$ cat src/rtl/clock_pkg.sv
// Shared constants and types for the time display path: 7-segment patterns,
// digit count, decimal-point placement and the conversion FSM state type.
package clock_pkg;

  localparam int NUM_DIGITS = 6;

  // Digits that carry a separator dot: minutes ones (2) and hours ones (4).
  localparam logic [NUM_DIGITS-1:0] DP_DIGIT_MASK = 6'b010100;

  // Segment patterns for 0-9, bit0 = a ... bit6 = g, active-high.
  localparam logic [6:0] SEG7_PATTERNS [10] = '{
    7'h3F, 7'h06, 7'h5B, 7'h4F, 7'h66,
    7'h6D, 7'h7D, 7'h07, 7'h7F, 7'h6F
  };

  typedef enum logic [1:0] {
    IDLE   = 2'd0,
    CONV   = 2'd1,
    COMMIT = 2'd2
  } conv_state_t;

  // Out-of-range codes cannot be produced by the converter; they map to dark.
  function automatic logic [6:0] seg7_decode(input logic [3:0] digit);
    logic [6:0] pattern;
    pattern = 7'h00;
    if (digit < 4'd10) pattern = SEG7_PATTERNS[digit];
    return pattern;
  endfunction

endpackage

$ cat src/rtl/bin2bcd_seq.sv
// Sequential binary-to-BCD for one 6-bit field by repeated subtraction of 10.
// done is high in the cycle the remainder drops below 10; tens/ones are valid
// then. A start always restarts the conversion, so the parent may chain the
// next field in the same cycle it consumes done.
module bin2bcd_seq (
  input  logic       clk,
  input  logic       rst,
  input  logic       start,
  input  logic [5:0] value,
  output logic       done,
  output logic [3:0] tens,
  output logic [3:0] ones
);

  logic [5:0] work;
  logic       active;

  // Load on start, otherwise peel off one ten per cycle until below 10.
  always_ff @(posedge clk) begin
    if (rst) begin
      work   <= '0;
      tens   <= '0;
      active <= 1'b0;
    end else if (start) begin
      work   <= value;
      tens   <= '0;
      active <= 1'b1;
    end else if (active) begin
      if (work >= 6'd10) begin
        work <= work - 6'd10;
        tens <= tens + 4'd1;
      end else begin
        active <= 1'b0;
      end
    end
  end

  assign done = active && (work < 6'd10);
  assign ones = work[3:0];

endmodule

$ cat src/rtl/time_display_scan.sv
// Snapshots hours/minutes/seconds on a load pulse, converts each field to two
// BCD digits with one time-shared sequential divider, and scans the result
// onto a 6-digit multiplexed 7-segment display with ghost-suppression blanking.
//
// state  | meaning
// IDLE   | display stable, waiting for a load pulse
// CONV   | divider working on field 'field' (0 sec, 1 min, 2 hr)
// COMMIT | all six digits copied to the display registers in one cycle
module time_display_scan #(
  parameter int SCAN_DIV   = 50000,
  parameter int BLANK_CYC  = 500,
  parameter int ACTIVE_LOW = 1
) (
  input  logic       iClk,
  input  logic       iRst,
  input  logic       iLoad,
  input  logic [5:0] iHours,
  input  logic [5:0] iMinutes,
  input  logic [5:0] iSeconds,
  input  logic       iColon,
  input  logic       iLzb,
  output logic [6:0] oSeg,
  output logic       oDp,
  output logic [5:0] oAn,
  output logic       oBusy
);

  import clock_pkg::*;

  localparam int                SLOT_W     = $clog2(SCAN_DIV);
  localparam logic [SLOT_W-1:0] SLOT_LAST  = SLOT_W'(SCAN_DIV - 1);
  localparam logic [SLOT_W-1:0] BLANK_END  = SLOT_W'(BLANK_CYC);
  localparam logic [2:0]        LAST_DIGIT = 3'(NUM_DIGITS - 1);
  localparam logic              POL        = (ACTIVE_LOW != 0);

  conv_state_t state;
  logic [1:0]  field;
  logic        busy;

  logic [5:0]  cap_hours;
  logic [5:0]  cap_minutes;

  logic        pend_valid;
  logic [5:0]  pend_hours;
  logic [5:0]  pend_minutes;
  logic [5:0]  pend_seconds;

  logic [NUM_DIGITS-1:0][3:0] res_digits;
  logic [NUM_DIGITS-1:0][3:0] disp_digits;

  logic        cvt_start;
  logic [5:0]  cvt_value;
  logic        cvt_done;
  logic [3:0]  cvt_tens;
  logic [3:0]  cvt_ones;

  logic [SLOT_W-1:0] slot_cnt;
  logic [2:0]        digit_idx;

  logic [3:0]  cur_digit;
  logic [5:0]  an_next;
  logic [6:0]  seg_next;
  logic        dp_next;

  bin2bcd_seq u_bin2bcd (
    .clk   (iClk),
    .rst   (iRst),
    .start (cvt_start),
    .value (cvt_value),
    .done  (cvt_done),
    .tens  (cvt_tens),
    .ones  (cvt_ones)
  );

  // Feed the shared divider: first field on capture, next field as each
  // finishes, and a fresh seconds value when COMMIT chains into a new load.
  always_comb begin
    cvt_start = 1'b0;
    cvt_value = '0;
    case (state)
      IDLE: begin
        if (iLoad) begin
          cvt_start = 1'b1;
          cvt_value = iSeconds;
        end
      end
      CONV: begin
        if (cvt_done && field == 2'd0) begin
          cvt_start = 1'b1;
          cvt_value = cap_minutes;
        end else if (cvt_done && field == 2'd1) begin
          cvt_start = 1'b1;
          cvt_value = cap_hours;
        end
      end
      COMMIT: begin
        if (iLoad) begin
          cvt_start = 1'b1;
          cvt_value = iSeconds;
        end else if (pend_valid) begin
          cvt_start = 1'b1;
          cvt_value = pend_seconds;
        end
      end
      default: ;
    endcase
  end

  // Conversion FSM with capture/pending registers and the display registers.
  // A load arriving during COMMIT bypasses the pending register; it is the
  // newest value and wins over anything already pending.
  always_ff @(posedge iClk) begin
    if (iRst) begin
      state        <= IDLE;
      field        <= 2'd0;
      busy         <= 1'b0;
      cap_hours    <= '0;
      cap_minutes  <= '0;
      pend_valid   <= 1'b0;
      pend_hours   <= '0;
      pend_minutes <= '0;
      pend_seconds <= '0;
      res_digits   <= '0;
      disp_digits  <= '0;
    end else begin
      case (state)
        IDLE: begin
          if (iLoad) begin
            cap_hours   <= iHours;
            cap_minutes <= iMinutes;
            field       <= 2'd0;
            busy        <= 1'b1;
            state       <= CONV;
          end
        end
        CONV: begin
          if (iLoad) begin
            pend_valid   <= 1'b1;
            pend_hours   <= iHours;
            pend_minutes <= iMinutes;
            pend_seconds <= iSeconds;
          end
          if (cvt_done) begin
            res_digits[{field, 1'b0}] <= cvt_ones;
            res_digits[{field, 1'b1}] <= cvt_tens;
            if (field == 2'd2) begin
              state <= COMMIT;
            end else begin
              field <= field + 2'd1;
            end
          end
        end
        COMMIT: begin
          disp_digits <= res_digits;
          field       <= 2'd0;
          pend_valid  <= 1'b0;
          if (iLoad) begin
            cap_hours   <= iHours;
            cap_minutes <= iMinutes;
            state       <= CONV;
          end else if (pend_valid) begin
            cap_hours   <= pend_hours;
            cap_minutes <= pend_minutes;
            state       <= CONV;
          end else begin
            busy  <= 1'b0;
            state <= IDLE;
          end
        end
        default: begin
          busy  <= 1'b0;
          state <= IDLE;
        end
      endcase
    end
  end

  assign oBusy = busy;

  // Free-running scan: slot counter within a digit, digit index across slots.
  always_ff @(posedge iClk) begin
    if (iRst) begin
      slot_cnt  <= '0;
      digit_idx <= '0;
    end else if (slot_cnt == SLOT_LAST) begin
      slot_cnt  <= '0;
      digit_idx <= (digit_idx == LAST_DIGIT) ? 3'd0 : digit_idx + 3'd1;
    end else begin
      slot_cnt <= slot_cnt + 1'b1;
    end
  end

  // Active-high drive for the current slot: dark during blanking, otherwise
  // one anode plus its decoded digit; hours-tens may be suppressed when zero.
  always_comb begin
    cur_digit = disp_digits[digit_idx];
    an_next   = '0;
    seg_next  = '0;
    dp_next   = 1'b0;
    if (slot_cnt >= BLANK_END) begin
      an_next = 6'b000001 << digit_idx;
      if (!(digit_idx == LAST_DIGIT && iLzb && cur_digit == 4'd0)) begin
        seg_next = seg7_decode(cur_digit);
      end
      dp_next = iColon & DP_DIGIT_MASK[digit_idx];
    end
  end

  // Output register; polarity is applied here so every pin is glitch-free.
  always_ff @(posedge iClk) begin
    if (iRst) begin
      oAn  <= {6{POL}};
      oSeg <= {7{POL}};
      oDp  <= POL;
    end else begin
      oAn  <= an_next ^ {6{POL}};
      oSeg <= seg_next ^ {7{POL}};
      oDp  <= dp_next ^ POL;
    end
  end

endmodule

$ cat config.mk
export PLATFORM = asap7
export DESIGN_NAME = time_display_scan
export DESIGN_NICKNAME = d
export VERILOG_FILES = /design/src/rtl/clock_pkg.sv /design/src/rtl/bin2bcd_seq.sv /design/src/rtl/time_display_scan.sv
export SDC_FILE = /design/constraint.sdc
export NUM_CORES = 1
export LEC_CHECK = 0
export ABC_AREA = 0
export BUFFER_PORTS_ARGS = -buffer_cell BUFx4_ASAP7_75t_R
export CAP_MARGIN = 25
export CORE_MARGIN = 0.5
export CORE_UTILIZATION = 45
export CORNER = BC
export DETAILED_ROUTE_END_ITERATION = 8
export PLACE_DENSITY = 0.64
export RECOVER_POWER = 50
export SETUP_SLACK_MARGIN = 50.0
export SLEW_MARGIN = 40
export SYNTH_ARGS = -nofsm -noshare
export SYNTH_HDL_FRONTEND = slang
export SYNTH_SLANG_ARGS = --single-unit
$ cat constraint.sdc
# times in ps, capacitances in fF
create_clock -name iClk -period 680 [get_ports iClk]
set_input_delay 102 -clock iClk [delete_from_list [all_inputs] [get_ports iClk]]
set_output_delay 102 -clock iClk [all_outputs]
set_load 10 [all_outputs]
==> results of run 1 <==
[power groups by stage]
| stage | Combinational (mW) | Sequential [mW] | Clock (mW) |
|---|---|---|---|
| 2_1_floorplan | 0.0440 | 0.313 | 0 |
| 3_3_place_gp | 0.0474 | 0.316 | 0 |
| 3_5_place_dp | 0.0473 | 0.316 | 0 |
| 4_1_cts | 0.0475 | 0.308 | 0.292 |
| 5_1_grt | 0.0499 | 0.308 | 0.301 |
| 6_report | 0.0477 | 0.308 | 0.288 |
[layout make-up]
class                           instances  area (um^2)  share of cell area
Tap cell                              102         2.97              0.0316
Multi-Input combinational cell        413         42.7               0.454
Clock inverter                          7        0.598             0.00635
Sequential cell                       129         37.6               0.400
Timing Repair Buffer                   39         3.48              0.0370
Clock buffer                           25         4.17              0.0443
Inverter                               57         2.49              0.0265
[through the flow]
stage	power (mW)	cell area [um^2]	cells	hold WS (ps)
global placement	0.364	90.1	740	42.3
global route	0.659	94.1	772	43.3
finish	0.643	94.1	772	40.8
CTS	0.647	94.9	772	42.4
detailed placement	0.364	90.1	740	42.2
floorplan	0.357	86.8	645	39.4
[worst max-delay path by stage]
stage               slack [ps]  startpoint           endpoint  depth (start not counted)
global placement           350        iRst  u_bin2bcd.tens[2]                          5
CTS                        389    state[0]  u_bin2bcd.work[1]                          5
finish                     373        iRst  u_bin2bcd.tens[2]                          5
floorplan                  424       iLoad     res_digits[19]                          8
global route               371        iRst  u_bin2bcd.tens[2]                          5
detailed placement         348        iRst  u_bin2bcd.tens[2]                          5
[metal layers]
metal / vias to the layer above / part of all wire / GRT usage
M3: 200 / 0.52 / 0.164
M4: 35 / 0.046 / 0.0259
M2: 2932 / 0.41 / 0.173
M1: 2254 / - / -
M7: - / 0 / 0
M5: 0 / 0.024 / 0.0246
M6: 0 / 0 / 0
[registers in the layout, indices dropped and copies added (netlist names), 7 cells and up, named ones only]
name         count
oSeg             7
slot_cnt        16
res_digits      24
disp_digits     24
[critical path, stage by stage]
cell and delay (ps):
BUFx2_ASAP7_75t_R 28, INVx1_ASAP7_75t_R 72, BUFx2_ASAP7_75t_R 73, AND3x1_ASAP7_75t_R 38
AND3x1_ASAP7_75t_R 21
[cells by family after synthesis]
family          count (synthesis)  share of synthesized area
flops                         129                      0.433
buf+inv                       103                     0.0710
compound gates                174                      0.236
xor+xnor                       11                     0.0203
simple gates                  228                      0.240
[cells in the mapped netlist, drive strengths merged (5+ instances only)]
cell	instances
NAND2	111
AND3	22
OAI21	10
DFFHQN	129
AOI21	6
INV	57
NOR2	15
XOR2	7
AO21	19
AND2	21
OR2	19
AO221	8
OA211	86
OA21	27
AO32	5
BUF	46
OR3	26
==> metrics list, run 1 <==
- No sink is reached through more buffers than the 2 on the longest clock path.
* Post-synthesis register bit count: 129
* Combinational group share of total power: 0.074
* Switching power share of the total: 0.236
* Antenna violation net count after detailed routing: 0
* Worst setup slack for register-to-register paths: 387 ps
- TritonCTS clock tree: built
* CTS H-tree lvls: 4
* Starting DRC count in detailed routing: 213
* CTS Root Buffer Type: BUFx4_ASAP7_75t_R
* Wire length on M2: 574 um
- Of the post-synthesis cell area, the dominant cell type holds 0.433.
- Final-report max-slew violation count: 0
- Headroom to the max-slew limit came out at 0.286.
- Of the available clock period, the critical path in the final layout requires 0.452.
- For this run, the number of Yosys warnings is 1.
* Syn_nets: 668
- Total Negative Setup Slacks: 0 ps
- In this run the count of I/O pins placed on the die edge is 38.
- Measured along the y axis, the die boundary spans 14.9 um.
- After floorplanning, the core was sized to cover 190 um^2.
- Internal power component: 491 uW
- Number of vias per cell: 7.02
* Die width: 14.9 um
- The first global-routing pass estimated 2330 um of wire.
- After clock tree synthesis, the repair step resized 0 gates.
- Entering global routing, the biggest net connects 59 pins.
- At the end of routability-driven placement, the weighted congestion stood at 0.567.
* Unique masters post-synth: 44
- DR WL M3: 727 um
- Post-synthesis async set-or-reset flop share: 0
- STA classifies the critical path endpoint as a flip-flop.
- Global routing finished with a remaining overflow of 0.
- The worst register-to-register path begins at state[0].
- Post-detailed-route DRC marker count: 0
* Sequential share of the synthesized area: 0.433
- The later pin in the worst-skew pair is clocked with a latency of 62 ps.
* Capturing point of the worst reg2reg path: u_bin2bcd.work[1]
- In the final design database the tool counted 680 nets.
- For hold timing, the worst endpoint is oDp.
- Transition time at the pin with the least slew margin: 228 ps
- Leaving out fill and tap cells, the most frequent cells in the layout are 129 x DFFHQNx1_ASAP7_75t_R, 111 x NAND2x1_ASAP7_75t_R, 86 x OA211x2_ASAP7_75t_R, 57 x INVx1_ASAP7_75t_R, 27 x OA21x2_ASAP7_75t_R.
- Port buffering added 37 buffers.
- After filler insertion, the fill cell instance count of the layout stands at 987.
- Initial core utilization: 0.456
- Static leakage power: 62.9 nW
* MaxCap Viol Count: 0
* Layout Skew: 4.14 ps
- Clk pin slew, worst setup/hold paths: 12 ps
- VDD sags by at most 1.96 mV.
- Crit-path max FO: 58
- The run finished with clean final reports.
* Data arrival time at the worst-slack endpoint: 354 ps
- Worst Reg2Reg Path Length in Cells: 5
- Number of sinks handled by clock tree synthesis: 129
- Antenna diode count: 0
- Dividing the detail-routed wire length by the instance count gives 1.81 um.
- The routed layout has 5,421 vias.
- For this run, the leading register cell type out of synthesis is DFFHQNx1_ASAP7_75t_R.
* Sequential fraction of design power: 0.478
- Min Clock Period, post-route: 307 ps
* M4 wire length: 64 um
- Post-Syn Instances: 645
- The mapped netlist covers 86.8 um^2.
* Main area contributors after synthesis: DFFHQNx1_ASAP7_75t_R 43%, OA211x2_ASAP7_75t_R 12%, NAND2x1_ASAP7_75t_R 11%, BUFx2_ASAP7_75t_R 3.2%, OA21x2_ASAP7_75t_R 3.2%
- The pre-antenna-repair detailed-routing pass consisted of 4 iterations.
- After synthesis, the mean cell area works out to 0.135 um^2.
- CP Class: primary input to flip-flop
- Min setup slack post-route: 373 ps
- Power spread over the standard cell area amounts to 6840 mW/mm^2.
- Overall fraction of global-route tracks in use: 0.0796
- Maximum clock rate: 3260 MHz
- After legalization and detailed placement, the total HPWL measured 977 um.
- The number of failing hold endpoints at the final stage came to 0.
- Prior to clock tree synthesis, the placed netlist has a worst setup slack of 348 ps.
* Via count of the first global-routing pass: 5,068
* Biggest area consumer among synthesized cells: DFFHQNx1_ASAP7_75t_R
- The die covers 222 um^2.
* Setup repair after global routing missed its margin: false
- Leaving out fill and tap cells, the most frequent cell in the layout is DFFHQNx1_ASAP7_75t_R.
- Post-CTS timing repair inserted 0 buffers for setup.
- Launching element type of the critical path: primary input
* Total CTS buffers: 17
- Required time reported for the critical path endpoint: 727 ps
- The path class of the tightest hold or removal check is flip-flop to flip-flop.
- Count of cells along the worst hold path: 1
- The share of total power dissipated in the clock network is 0.447.
* Total routed wirelength: 1400 um
* Layout overhead on the synthesized area: 8.35%
- Number of rows created at floorplan: 51
- # hold bufs at CTS: 0
* Final setup vio count: 0
- Share of the core filled with cells: 0.494
- Share of cells above drive strength 1: 0.367
* Switch Pwr: 152 uW
Power figures use the tool's default switching activity.
==> inputs of run 2 (changes only) <==
==> constraint.sdc (replaced) <==
# times in ps, capacitances in fF
create_clock -name iClk -period 320 [get_ports iClk]
set_input_delay 48 -clock iClk [delete_from_list [all_inputs] [get_ports iClk]]
set_output_delay 48 -clock iClk [all_outputs]
set_load 10 [all_outputs]
==> run 2 against run 1 <==
Hold slack worse by 28 ps. Sequential power up 110%. Flip-flop and latch count stayed put. Final cell count increased by 0.65%. Non-clock buffer count grew 5. Clock-buffer cell count is 2 higher. Die area stayed put. Wire length shrank 0.36%. Total power rose by 140%. Largest power group is now clock. Worst setup slack got worse by 310 ps.
==> metrics list, run 2 (same netlist as run 1, synthesis figures left out) <==
- Largest registers: disp_digits (24), res_digits (24), slot_cnt (16)
- The initial cell density of the core was 0.456 (unchanged).
- Antenna diode count: 0 (unchanged)
* DIE AREA: 222 um^2 (unchanged)
- The post-place instance area is 90.6 um^2 (+0.53%).
- Number of vias per cell: 6.95 (-0.96%)
- IO Port Bufs: 37 (unchanged)
* Net count of the finished layout: 685 (+0.74%)
- Internal power component: 1.22 mW (+150%)
- The core area came to 190 um^2 (unchanged).
- Detailed-route via count: 5,404 (-0.31%)
- The worst setup skew after layout came to 3.23 ps (-0.909 ps).
* DP Worst Slack: 74.8 ps (-273 ps)
* Layout overhead on the synthesized area: 10.9%
- Total congestion overflow: 0 (unchanged)
- Setup repair after global routing left no endpoint under its margin.
- Switch Pwr: 337 uW (+120%)
* Post-CTS setup buffers: 0 (unchanged)
- The count of maximum capacitance violations is 0 (unchanged).
- The sum of negative setup slack was 0 ps (unchanged).
- Launching element type of the critical path: flip-flop
* Total routed wirelength: 1390 um (-0.36%)
* CTS H-tree lvls: 4 (unchanged)
* Maximum clock rate: 3840 MHz
- Total CTS buffers: 17 (unchanged)
- The remaining antenna violation count is 0 (unchanged).
* Overall fraction of global-route tracks in use: 0.0790 (-0.000511)
- Inst Count DP: 745 (+0.68%)
- The cell leakage power was 65.4 nW (+4.0%).
- Dividing the final minimum period by the clock period gives 0.813.
* Starting DRC count in detailed routing: 172 (-19%)
- Data arrival time at the worst-slack endpoint: 317 ps (-37 ps)
- Routability cong.: 0.577 (+1.8%)
* Post-detailed-route wirelength per cell: 1.79 um (-1.0%)
- Final cell area excluding filler cells: 96.3 um^2 (+2.3%)
* Required time reported for the critical path endpoint: 377 ps (-350 ps)
- The total power after layout was 1.55 mW (+140%).
- The least setup slack across all paths after layout came to 59.8 ps (-313 ps).
* Power density over cell area: 16,100 mW/mm^2 (+140%)
- Sequential fraction of design power: 0.421 (-0.057)
- Wire length of the first global-routing pass: 2310 um (-0.73%)
- Clk pin slew, worst setup/hold paths: 12 ps (about the same)
- Post-cts sizing count: 0 (unchanged)
- The run finished with clean final reports.
- The worst hold path belongs to the class primary input to flip-flop.
- Most common cell after layout, fill and taps aside: DFFHQNx1_ASAP7_75t_R
- In the layout the commonest cells are 129 x DFFHQNx1_ASAP7_75t_R, 111 x NAND2x1_ASAP7_75t_R, 86 x OA211x2_ASAP7_75t_R, 56 x INVx1_ASAP7_75t_R, 27 x OA21x2_ASAP7_75t_R.
* CP Class: flip-flop to flip-flop
- The number of optimization iterations in the first detailed-route pass is 4 (unchanged).
- Post-detailed-route DRC marker count: 0 (unchanged)
* Final standard cell count with taps included and fillers excluded: 777 (+0.65%)
* TritonCTS clock tree: built
- The number of buffers inserted by hold repair at cts was 0 (unchanged).
- The share of final-layout standard cells stronger than drive strength 1 came to 0.376 (+0.00913).
- Power share of the clock group: 0.514 (+0.067)
* Maximum buffer depth of the clock tree: 2 (unchanged)
- Via count of the first global-routing pass: 5,011 (-1.1%)
- The fraction of power consumed by combinational cells is 0.065 (-0.009).
- The highest ir drop seen on vdd is 5.16 mV (+160%).
- Number of sinks handled by clock tree synthesis: 129 (unchanged)
- STA classifies the critical path endpoint as a flip-flop.
* Detail Placement HPWL: 974 um (-0.27%)
- Min Clock Period, post-route: 260 ps
- The top-level I/O count is 38 (unchanged).
* Final-report max-slew violation count: 0 (unchanged)
- The total of endpoints with negative setup slack in the final report came to 0 (unchanged).
- The measured slew at the worst slew-check pin was 161 ps (-67.4 ps).
- Die boundary height: 14.9 um (unchanged)
* Crit-path max FO: 15 (-74%)
- The switching share of power came to 0.217 (-0.0194).
- The clock latency of the later-clocked register in the worst-skew pair is 61 ps (about the same).
* Die width: 14.9 um (unchanged)
- The largest net degree at the start of global routing was 56 (-5.1%).
- The number of standard-cell rows in the floorplan is 51 (unchanged).
- The cell sitting at the root of the clock tree is a BUFx4_ASAP7_75t_R.
* Max-slew headroom: 0.497 (+0.211)
* Number of hold violations in the final report: 0 (unchanged)
[run 2: changes by cell type in the layout (fill, tap and decap cells not counted), moves of 2 or more]
cell                before  now
BUFx24_ASAP7_75t_R       0    4
BUFx3_ASAP7_75t_R        0    3
INVx6_ASAP7_75t_R        0    2
INVx3_ASAP7_75t_R        4    1
[run 2: power groups by stage]
stage	Clock (mW)	Combinational, mW	Sequential (mW)
floorplan	0	0.0934	0.665
global placement	0	0.101	0.672
detailed placement	0	0.101	0.672
CTS	0.807	0.102	0.654
global route	0.826	0.106	0.654
finish	0.799	0.101	0.653
[run 2: path summary, 6_finish.rpt]
path                startpoint  slack, ps  cells past startpoint         endpoint
setup reg to reg  digit_idx[1]         60                      6          oSeg[5]
hold reg to reg      flip-flop         40                      1              oDp
hold / removal     iSeconds[0]         13                      2  pend_seconds[0]
setup / recovery  digit_idx[1]         60                      6          oSeg[5]
[run 2: metrics by stage]
stage               utilization  hold slack (ps)
floorplan                     -             39.4
global placement          0.476             40.3
detailed placement        0.476             40.1
CTS                       0.510             8.00
global route              0.506             8.95
finish                    0.506             13.0
[run 2: critical path, cell delays in order (launching register included)]
cell                  delay, ps
DFFHQNx1_ASAP7_75t_R         68
INVx1_ASAP7_75t_R            46
OA211x2_ASAP7_75t_R          36
AO221x2_ASAP7_75t_R          31
AND2x2_ASAP7_75t_R           21
OA211x2_ASAP7_75t_R          27
OR4x1_ASAP7_75t_R            25
[run 2: per-layer routing]
metal	global-route usage	routed length, um	vias up
M1	-	-	2264
M2	0.185	587	2889
M3	0.154	698	220
M4	0.0213	77	31
M5	0.0255	30	0
M6	0	0	0
M7	0	0	-
[run 2: layout make-up]
cell class / count / area (um^2)
Clock buffer: 27 / 5.93
Fill cell: 931 / 94.1
Inverter: 57 / 2.51
Sequential cell: 129 / 37.6
Tap cell: 102 / 2.97
Clock inverter: 5 / 0.510
Timing Repair Buffer: 44 / 3.86
Multi-Input combinational cell: 413 / 42.9
==> inputs of run 3 (changes only) <==
--- a/config.mk
+++ b/config.mk
@@ -5,14 +5,14 @@
 export SDC_FILE = /design/constraint.sdc
 export NUM_CORES = 1
 export LEC_CHECK = 0
-export ABC_AREA = 0
+export ABC_AREA = 1
 export BUFFER_PORTS_ARGS = -buffer_cell BUFx4_ASAP7_75t_R
 export CAP_MARGIN = 25
 export CORE_MARGIN = 0.5
 export CORE_UTILIZATION = 45
 export CORNER = BC
 export DETAILED_ROUTE_END_ITERATION = 8
-export PLACE_DENSITY = 0.64
+export PLACE_DENSITY = 0.66
 export RECOVER_POWER = 50
 export SETUP_SLACK_MARGIN = 50.0
 export SLEW_MARGIN = 40
==> constraint.sdc (replaced) <==
# times in ps, capacitances in fF
create_clock -name iClk -period 230 [get_ports iClk]
set_input_delay 34.5 -clock iClk [delete_from_list [all_inputs] [get_ports iClk]]
set_output_delay 34.5 -clock iClk [all_outputs]
set_load 10 [all_outputs]
==> run 3 against run 2 <==
Final cell count up 27%. Sequential power up 38%. Area after synthesis increased by 7.3%. Utilization up 4.7 points. Global-route usage is 0.71 points higher. Flip-flop and latch count unchanged. First-iteration DRC count is 31% lower. Critical path type unchanged. Largest cell class unchanged. Highest routed layer unchanged.
==> metrics list, run 3 <==
- Count of synthesis-stage warnings from yosys: 1 (unchanged)
- Antenna diode count: 0 (unchanged)
- The highest ir drop seen on vdd was 6.09 mV (+18%).
- Antenna violation net count after detailed routing: 0 (unchanged)
- The power density over cell area came to 18,600 mW/mm^2 (+15%).
* Top Ports: 38 (unchanged)
* Main area contributors after synthesis: DFFHQNx1_ASAP7_75t_R 40%, NAND2x1_ASAP7_75t_R 14%, OA211x2_ASAP7_75t_R 8.5%, NOR2x1_ASAP7_75t_R 5.5%, AOI21x1_ASAP7_75t_R 5.1%
* Inst Count DP: 876 (+18%)
- IO Port Bufs: 37 (unchanged)
- Number of rows created at floorplan: 53 (+3.9%)
- Worst min-delay path class: primary input to flip-flop
* Min Clock Period, post-route: 213 ps (-46.9 ps)
- Wire length of the first global-routing pass: 2630 um (+14%)
- The most critical setup path has its startpoint at state[0].
- Post-detailed-route DRC marker count: 0 (unchanged)
- The distinct cell type count after synthesis came to 31 (-30%).
* Most common cell after layout, fill and taps aside: NAND2x1_ASAP7_75t_R
- The core area is 205 um^2 (+7.6%).
- The post-synthesis net count was 770 (+15%).
- Combined flip-flop and latch cell area: 37.7 um^2 (+0.15%)
- Summed over all instances, the cell type with the most area after synthesis is DFFHQNx1_ASAP7_75t_R.
- The number of clock sinks was 129 (unchanged).
- The number of cells in the finished layout apart from fillers was 983 (+27%).
* M2 Use GR: 0.191 (+0.00617)
* MaxCap Viol Count: 0 (unchanged)
* M3 global-route usage: 0.182 (+0.0275)
* Required time reported for the critical path endpoint: 283 ps (-95 ps)
- The share of final-layout standard cells stronger than drive strength 1 was 0.358 (-0.0183).
- Transition time at the pin with the least slew margin: 154 ps (-7.09 ps)
- The worst hold-check slack is 2.67 ps (-10.3 ps).
* DP Worst Slack: 16.8 ps (-58.0 ps)
- After synthesis, the largest family of logic cells by area is simple AND/OR/NAND/NOR gates.
* M4 wire length: 102 um (+32%)
- The top fanout value on the critical path was 48 (+33).
- The xor/xnor cell area share of the yosys netlist is 0.00344 (-0.0169).
- CTS Root Buffer Type: BUFx4_ASAP7_75t_R
* Final setup vio count: 0 (unchanged)
- The die area was 237 um^2 (+6.8%).
- The worst-case clock buffer depth was 2 (unchanged).
* Launching element type of the critical path: flip-flop
- The critical path is of the flip-flop to flip-flop type.
* Post-synthesis register bit count: 129 (unchanged)
- The total congestion overflow is 0 (unchanged).
- Sequential share of the synthesized area: 0.404 (-0.0295)
- The least setup slack across all paths after layout came to 16.7 ps (-43.1 ps).
- For this run, the leading register cell type out of synthesis is DFFHQNx1_ASAP7_75t_R.
- The global-route M4 utilization came to 0.0222 (+0.000897).
- The total routed wire length on the M2 layer came to 631 um (+7.5%).
- The DRC marker count from the first detailed-route iteration came to 119 (-31%).
- Number of vias per cell: 6.34 (-8.8%)
- Post-detailed-route wirelength per cell: 1.62 um (-9.7%)
* Busiest layer in global routing: M2
- The post-CTS clock slew at the launch and capture registers of the worst setup and hold paths was 12 ps (about the same).
- DR WL M3: 829 um (+19%)
- The via count of the first global-routing pass is 5,882 (+17%).
- The total CTS buffers was 17 (unchanged).
- The post-synthesis instance total is 747 (+16%).
- Most common cell in the netlist: NAND2x1_ASAP7_75t_R
* Detail Placement HPWL: 1080 um (+10%)
- The die extent in y was 15.4 um (+3.3%).
- The overall routing resource usage came to 0.0861 (+0.00706).
- The worst setup path is captured at a flip-flop.
* Total Negative Setup Slacks: 0 ps (unchanged)
- Area share of the largest cell type after synthesis: 0.404 (-0.0295)
- The largest net degree at the start of global routing came to 49 (-13%).
* Final cell area excluding filler cells: 113 um^2 (+18%)
- Die width: 15.4 um (+3.3%)
- The largest registers in the layout are disp_digits (24), res_digits (24), slot_cnt (16).
- Initial core utilization: 0.455 (-0.00115)
- The compound-cell area share of the yosys netlist was 0.225 (-0.0106).
- Worst min-delay path startpoint: iColon
- Net count of the finished layout: 890 (+30%)
* CTS H-tree lvls: 4 (unchanged)
* Number of hold violations in the final report: 0 (unchanged)
- The area fraction in and, or, nand and nor cells after synthesis came to 0.279 (+0.0395).
* Status: complete, no violations
- Reg2Reg Launch Point: state[0]
* Final-report max-slew violation count: 0 (unchanged)
- Layout overhead on the synthesized area: 21.4%
* Cell area after placement: 99.4 um^2 (+9.7%)
* Multi-input gate area in the final layout: 48.5 um^2 (+13%)
* Average size of a mapped cell: 0.125 um^2 (-7.3%)
- Period Utilization, post-route: 0.927 (+0.114)
- Filler Cells Inserted: 994 (+6.8%)
* Routability cong.: 0.591 (+2.5%)
* Maximum clock rate: 4690 MHz (+22%)
- Layout Skew: 4.59 ps (+1.37 ps)
* TritonCTS clock tree: built
- Detailed-route via count: 6,237 (+15%)
* Later-pin clock latency in the skew report: 64 ps (+3 ps)
- The cell area after synthesis was 93.2 um^2 (+7.3%).
- Total routed wirelength: 1590 um (+14%)
- Adder-Cell Fraction of Synth Area: 0 (unchanged)
* Post-synthesis async set-or-reset flop share: 0 (unchanged)
- The cell leakage power was 80.0 nW (+22%).
- Setup repair after global routing missed its margin: true
- Max-slew headroom: 0.519 (+0.0222)
* Data arrival time at the worst-slack endpoint: 266 ps (-52 ps)
- Number of detailed-routing iterations run before antenna repair: 4 (unchanged)
* List of most frequent post-synthesis cells: 145 x NAND2x1_ASAP7_75t_R, 129 x DFFHQNx1_ASAP7_75t_R, 105 x INVx1_ASAP7_75t_R
* Commonest cells after routing, fill and taps aside: 137 x NAND2x1_ASAP7_75t_R, 125 x DFFHQNx1_ASAP7_75t_R, 98 x INVx1_ASAP7_75t_R, 68 x OA211x2_ASAP7_75t_R, 56 x NOR2x1_ASAP7_75t_R
==> run 3: cell types whose count changed in the layout (fill, tap and decap cells not counted), sizes merged, moves of 19 or more <==
cell,before,now
INV,62,114
OR3,26,0
NOR2,15,64
AOI21,6,41
BUF,71,164
OAI21,10,29
NAND2,111,150
==> run 3: metrics by stage <==
stage,utilization,power [mW]
6_report,0.552,2.10
5_1_grt,0.552,2.15
4_1_cts,0.543,2.10
3_5_place_dp,0.486,1.11
3_3_place_gp,0.486,1.11
2_1_floorplan,-,1.08
==> run 3: where the power goes <==
group | total [mW] | switching [mW] | internal (mW)
registers | 0.903 | 0.0196 | 0.883
logic | 0.227 | 0.116 | 0.111
clock network | 0.972 | 0.335 | 0.637
total | 2.10 | 0.471 | 1.63
==> run 3: metal layers <==
| layer | part of all wire | vias up |
|---|---|---|
| M1 | - | 2661 |
| M2 | 0.40 | 3320 |
| M3 | 0.52 | 226 |
| M4 | 0.064 | 30 |
| M5 | 0.018 | 0 |
| M6 | 0 | 0 |
| M7 | 0 | - |
==> run 3: critical path: stages, from the launching register on <==
cell                  delay (ps)
DFFHQNx1_ASAP7_75t_R          43
INVx1_ASAP7_75t_R             18
NOR2x2_ASAP7_75t_R            12
BUFx3_ASAP7_75t_R             15
BUFx2_ASAP7_75t_R             55
NAND2x1_ASAP7_75t_R           23
OA211x2_ASAP7_75t_R           22
==> run 3: final timing paths <==
| path | cells after the start | slack [ps] | endpoint |
|---|---|---|---|
| min | 3 | 3 | oDp |
| max | 6 | 17 | disp_digits[0] |
| max reg2reg | 6 | 17 | disp_digits[0] |
| min reg2reg | 1 | 43 | slot_cnt[12] |
==> run 3: final cells by class <==
| class | count | area share |
|---|---|---|
| tap | 106 | 0.0273 |
| timing repair buffer | 137 | 0.115 |
| clock inverter | 2 | 0.00129 |
| inverter | 112 | 0.0478 |
| clock buffer | 27 | 0.0467 |
| sequential | 129 | 0.333 |
| multi-input combinational | 470 | 0.429 |
==> run 3: repair_timing <==
action | CTS | global route
gates cloned | 4 | 2
endpoints found under the setup margin | 79 | 100
hold buffers | 19 | 0
resized for setup | 29 | 44
hold endpoints to repair | 21 | 0
setup buffers | 37 | 16
pin swaps | 15 | 18
==> run 3: cell families (layout without fill, tap and decap cells) <==
family                    after synthesis  in the layout
DFF                                   129            129
buffers and inverters                 149            278
AOI/OAI and AO/OA                     189            189
xor gates and xnor gates                2              2
and+or+nand+nor                       278            279
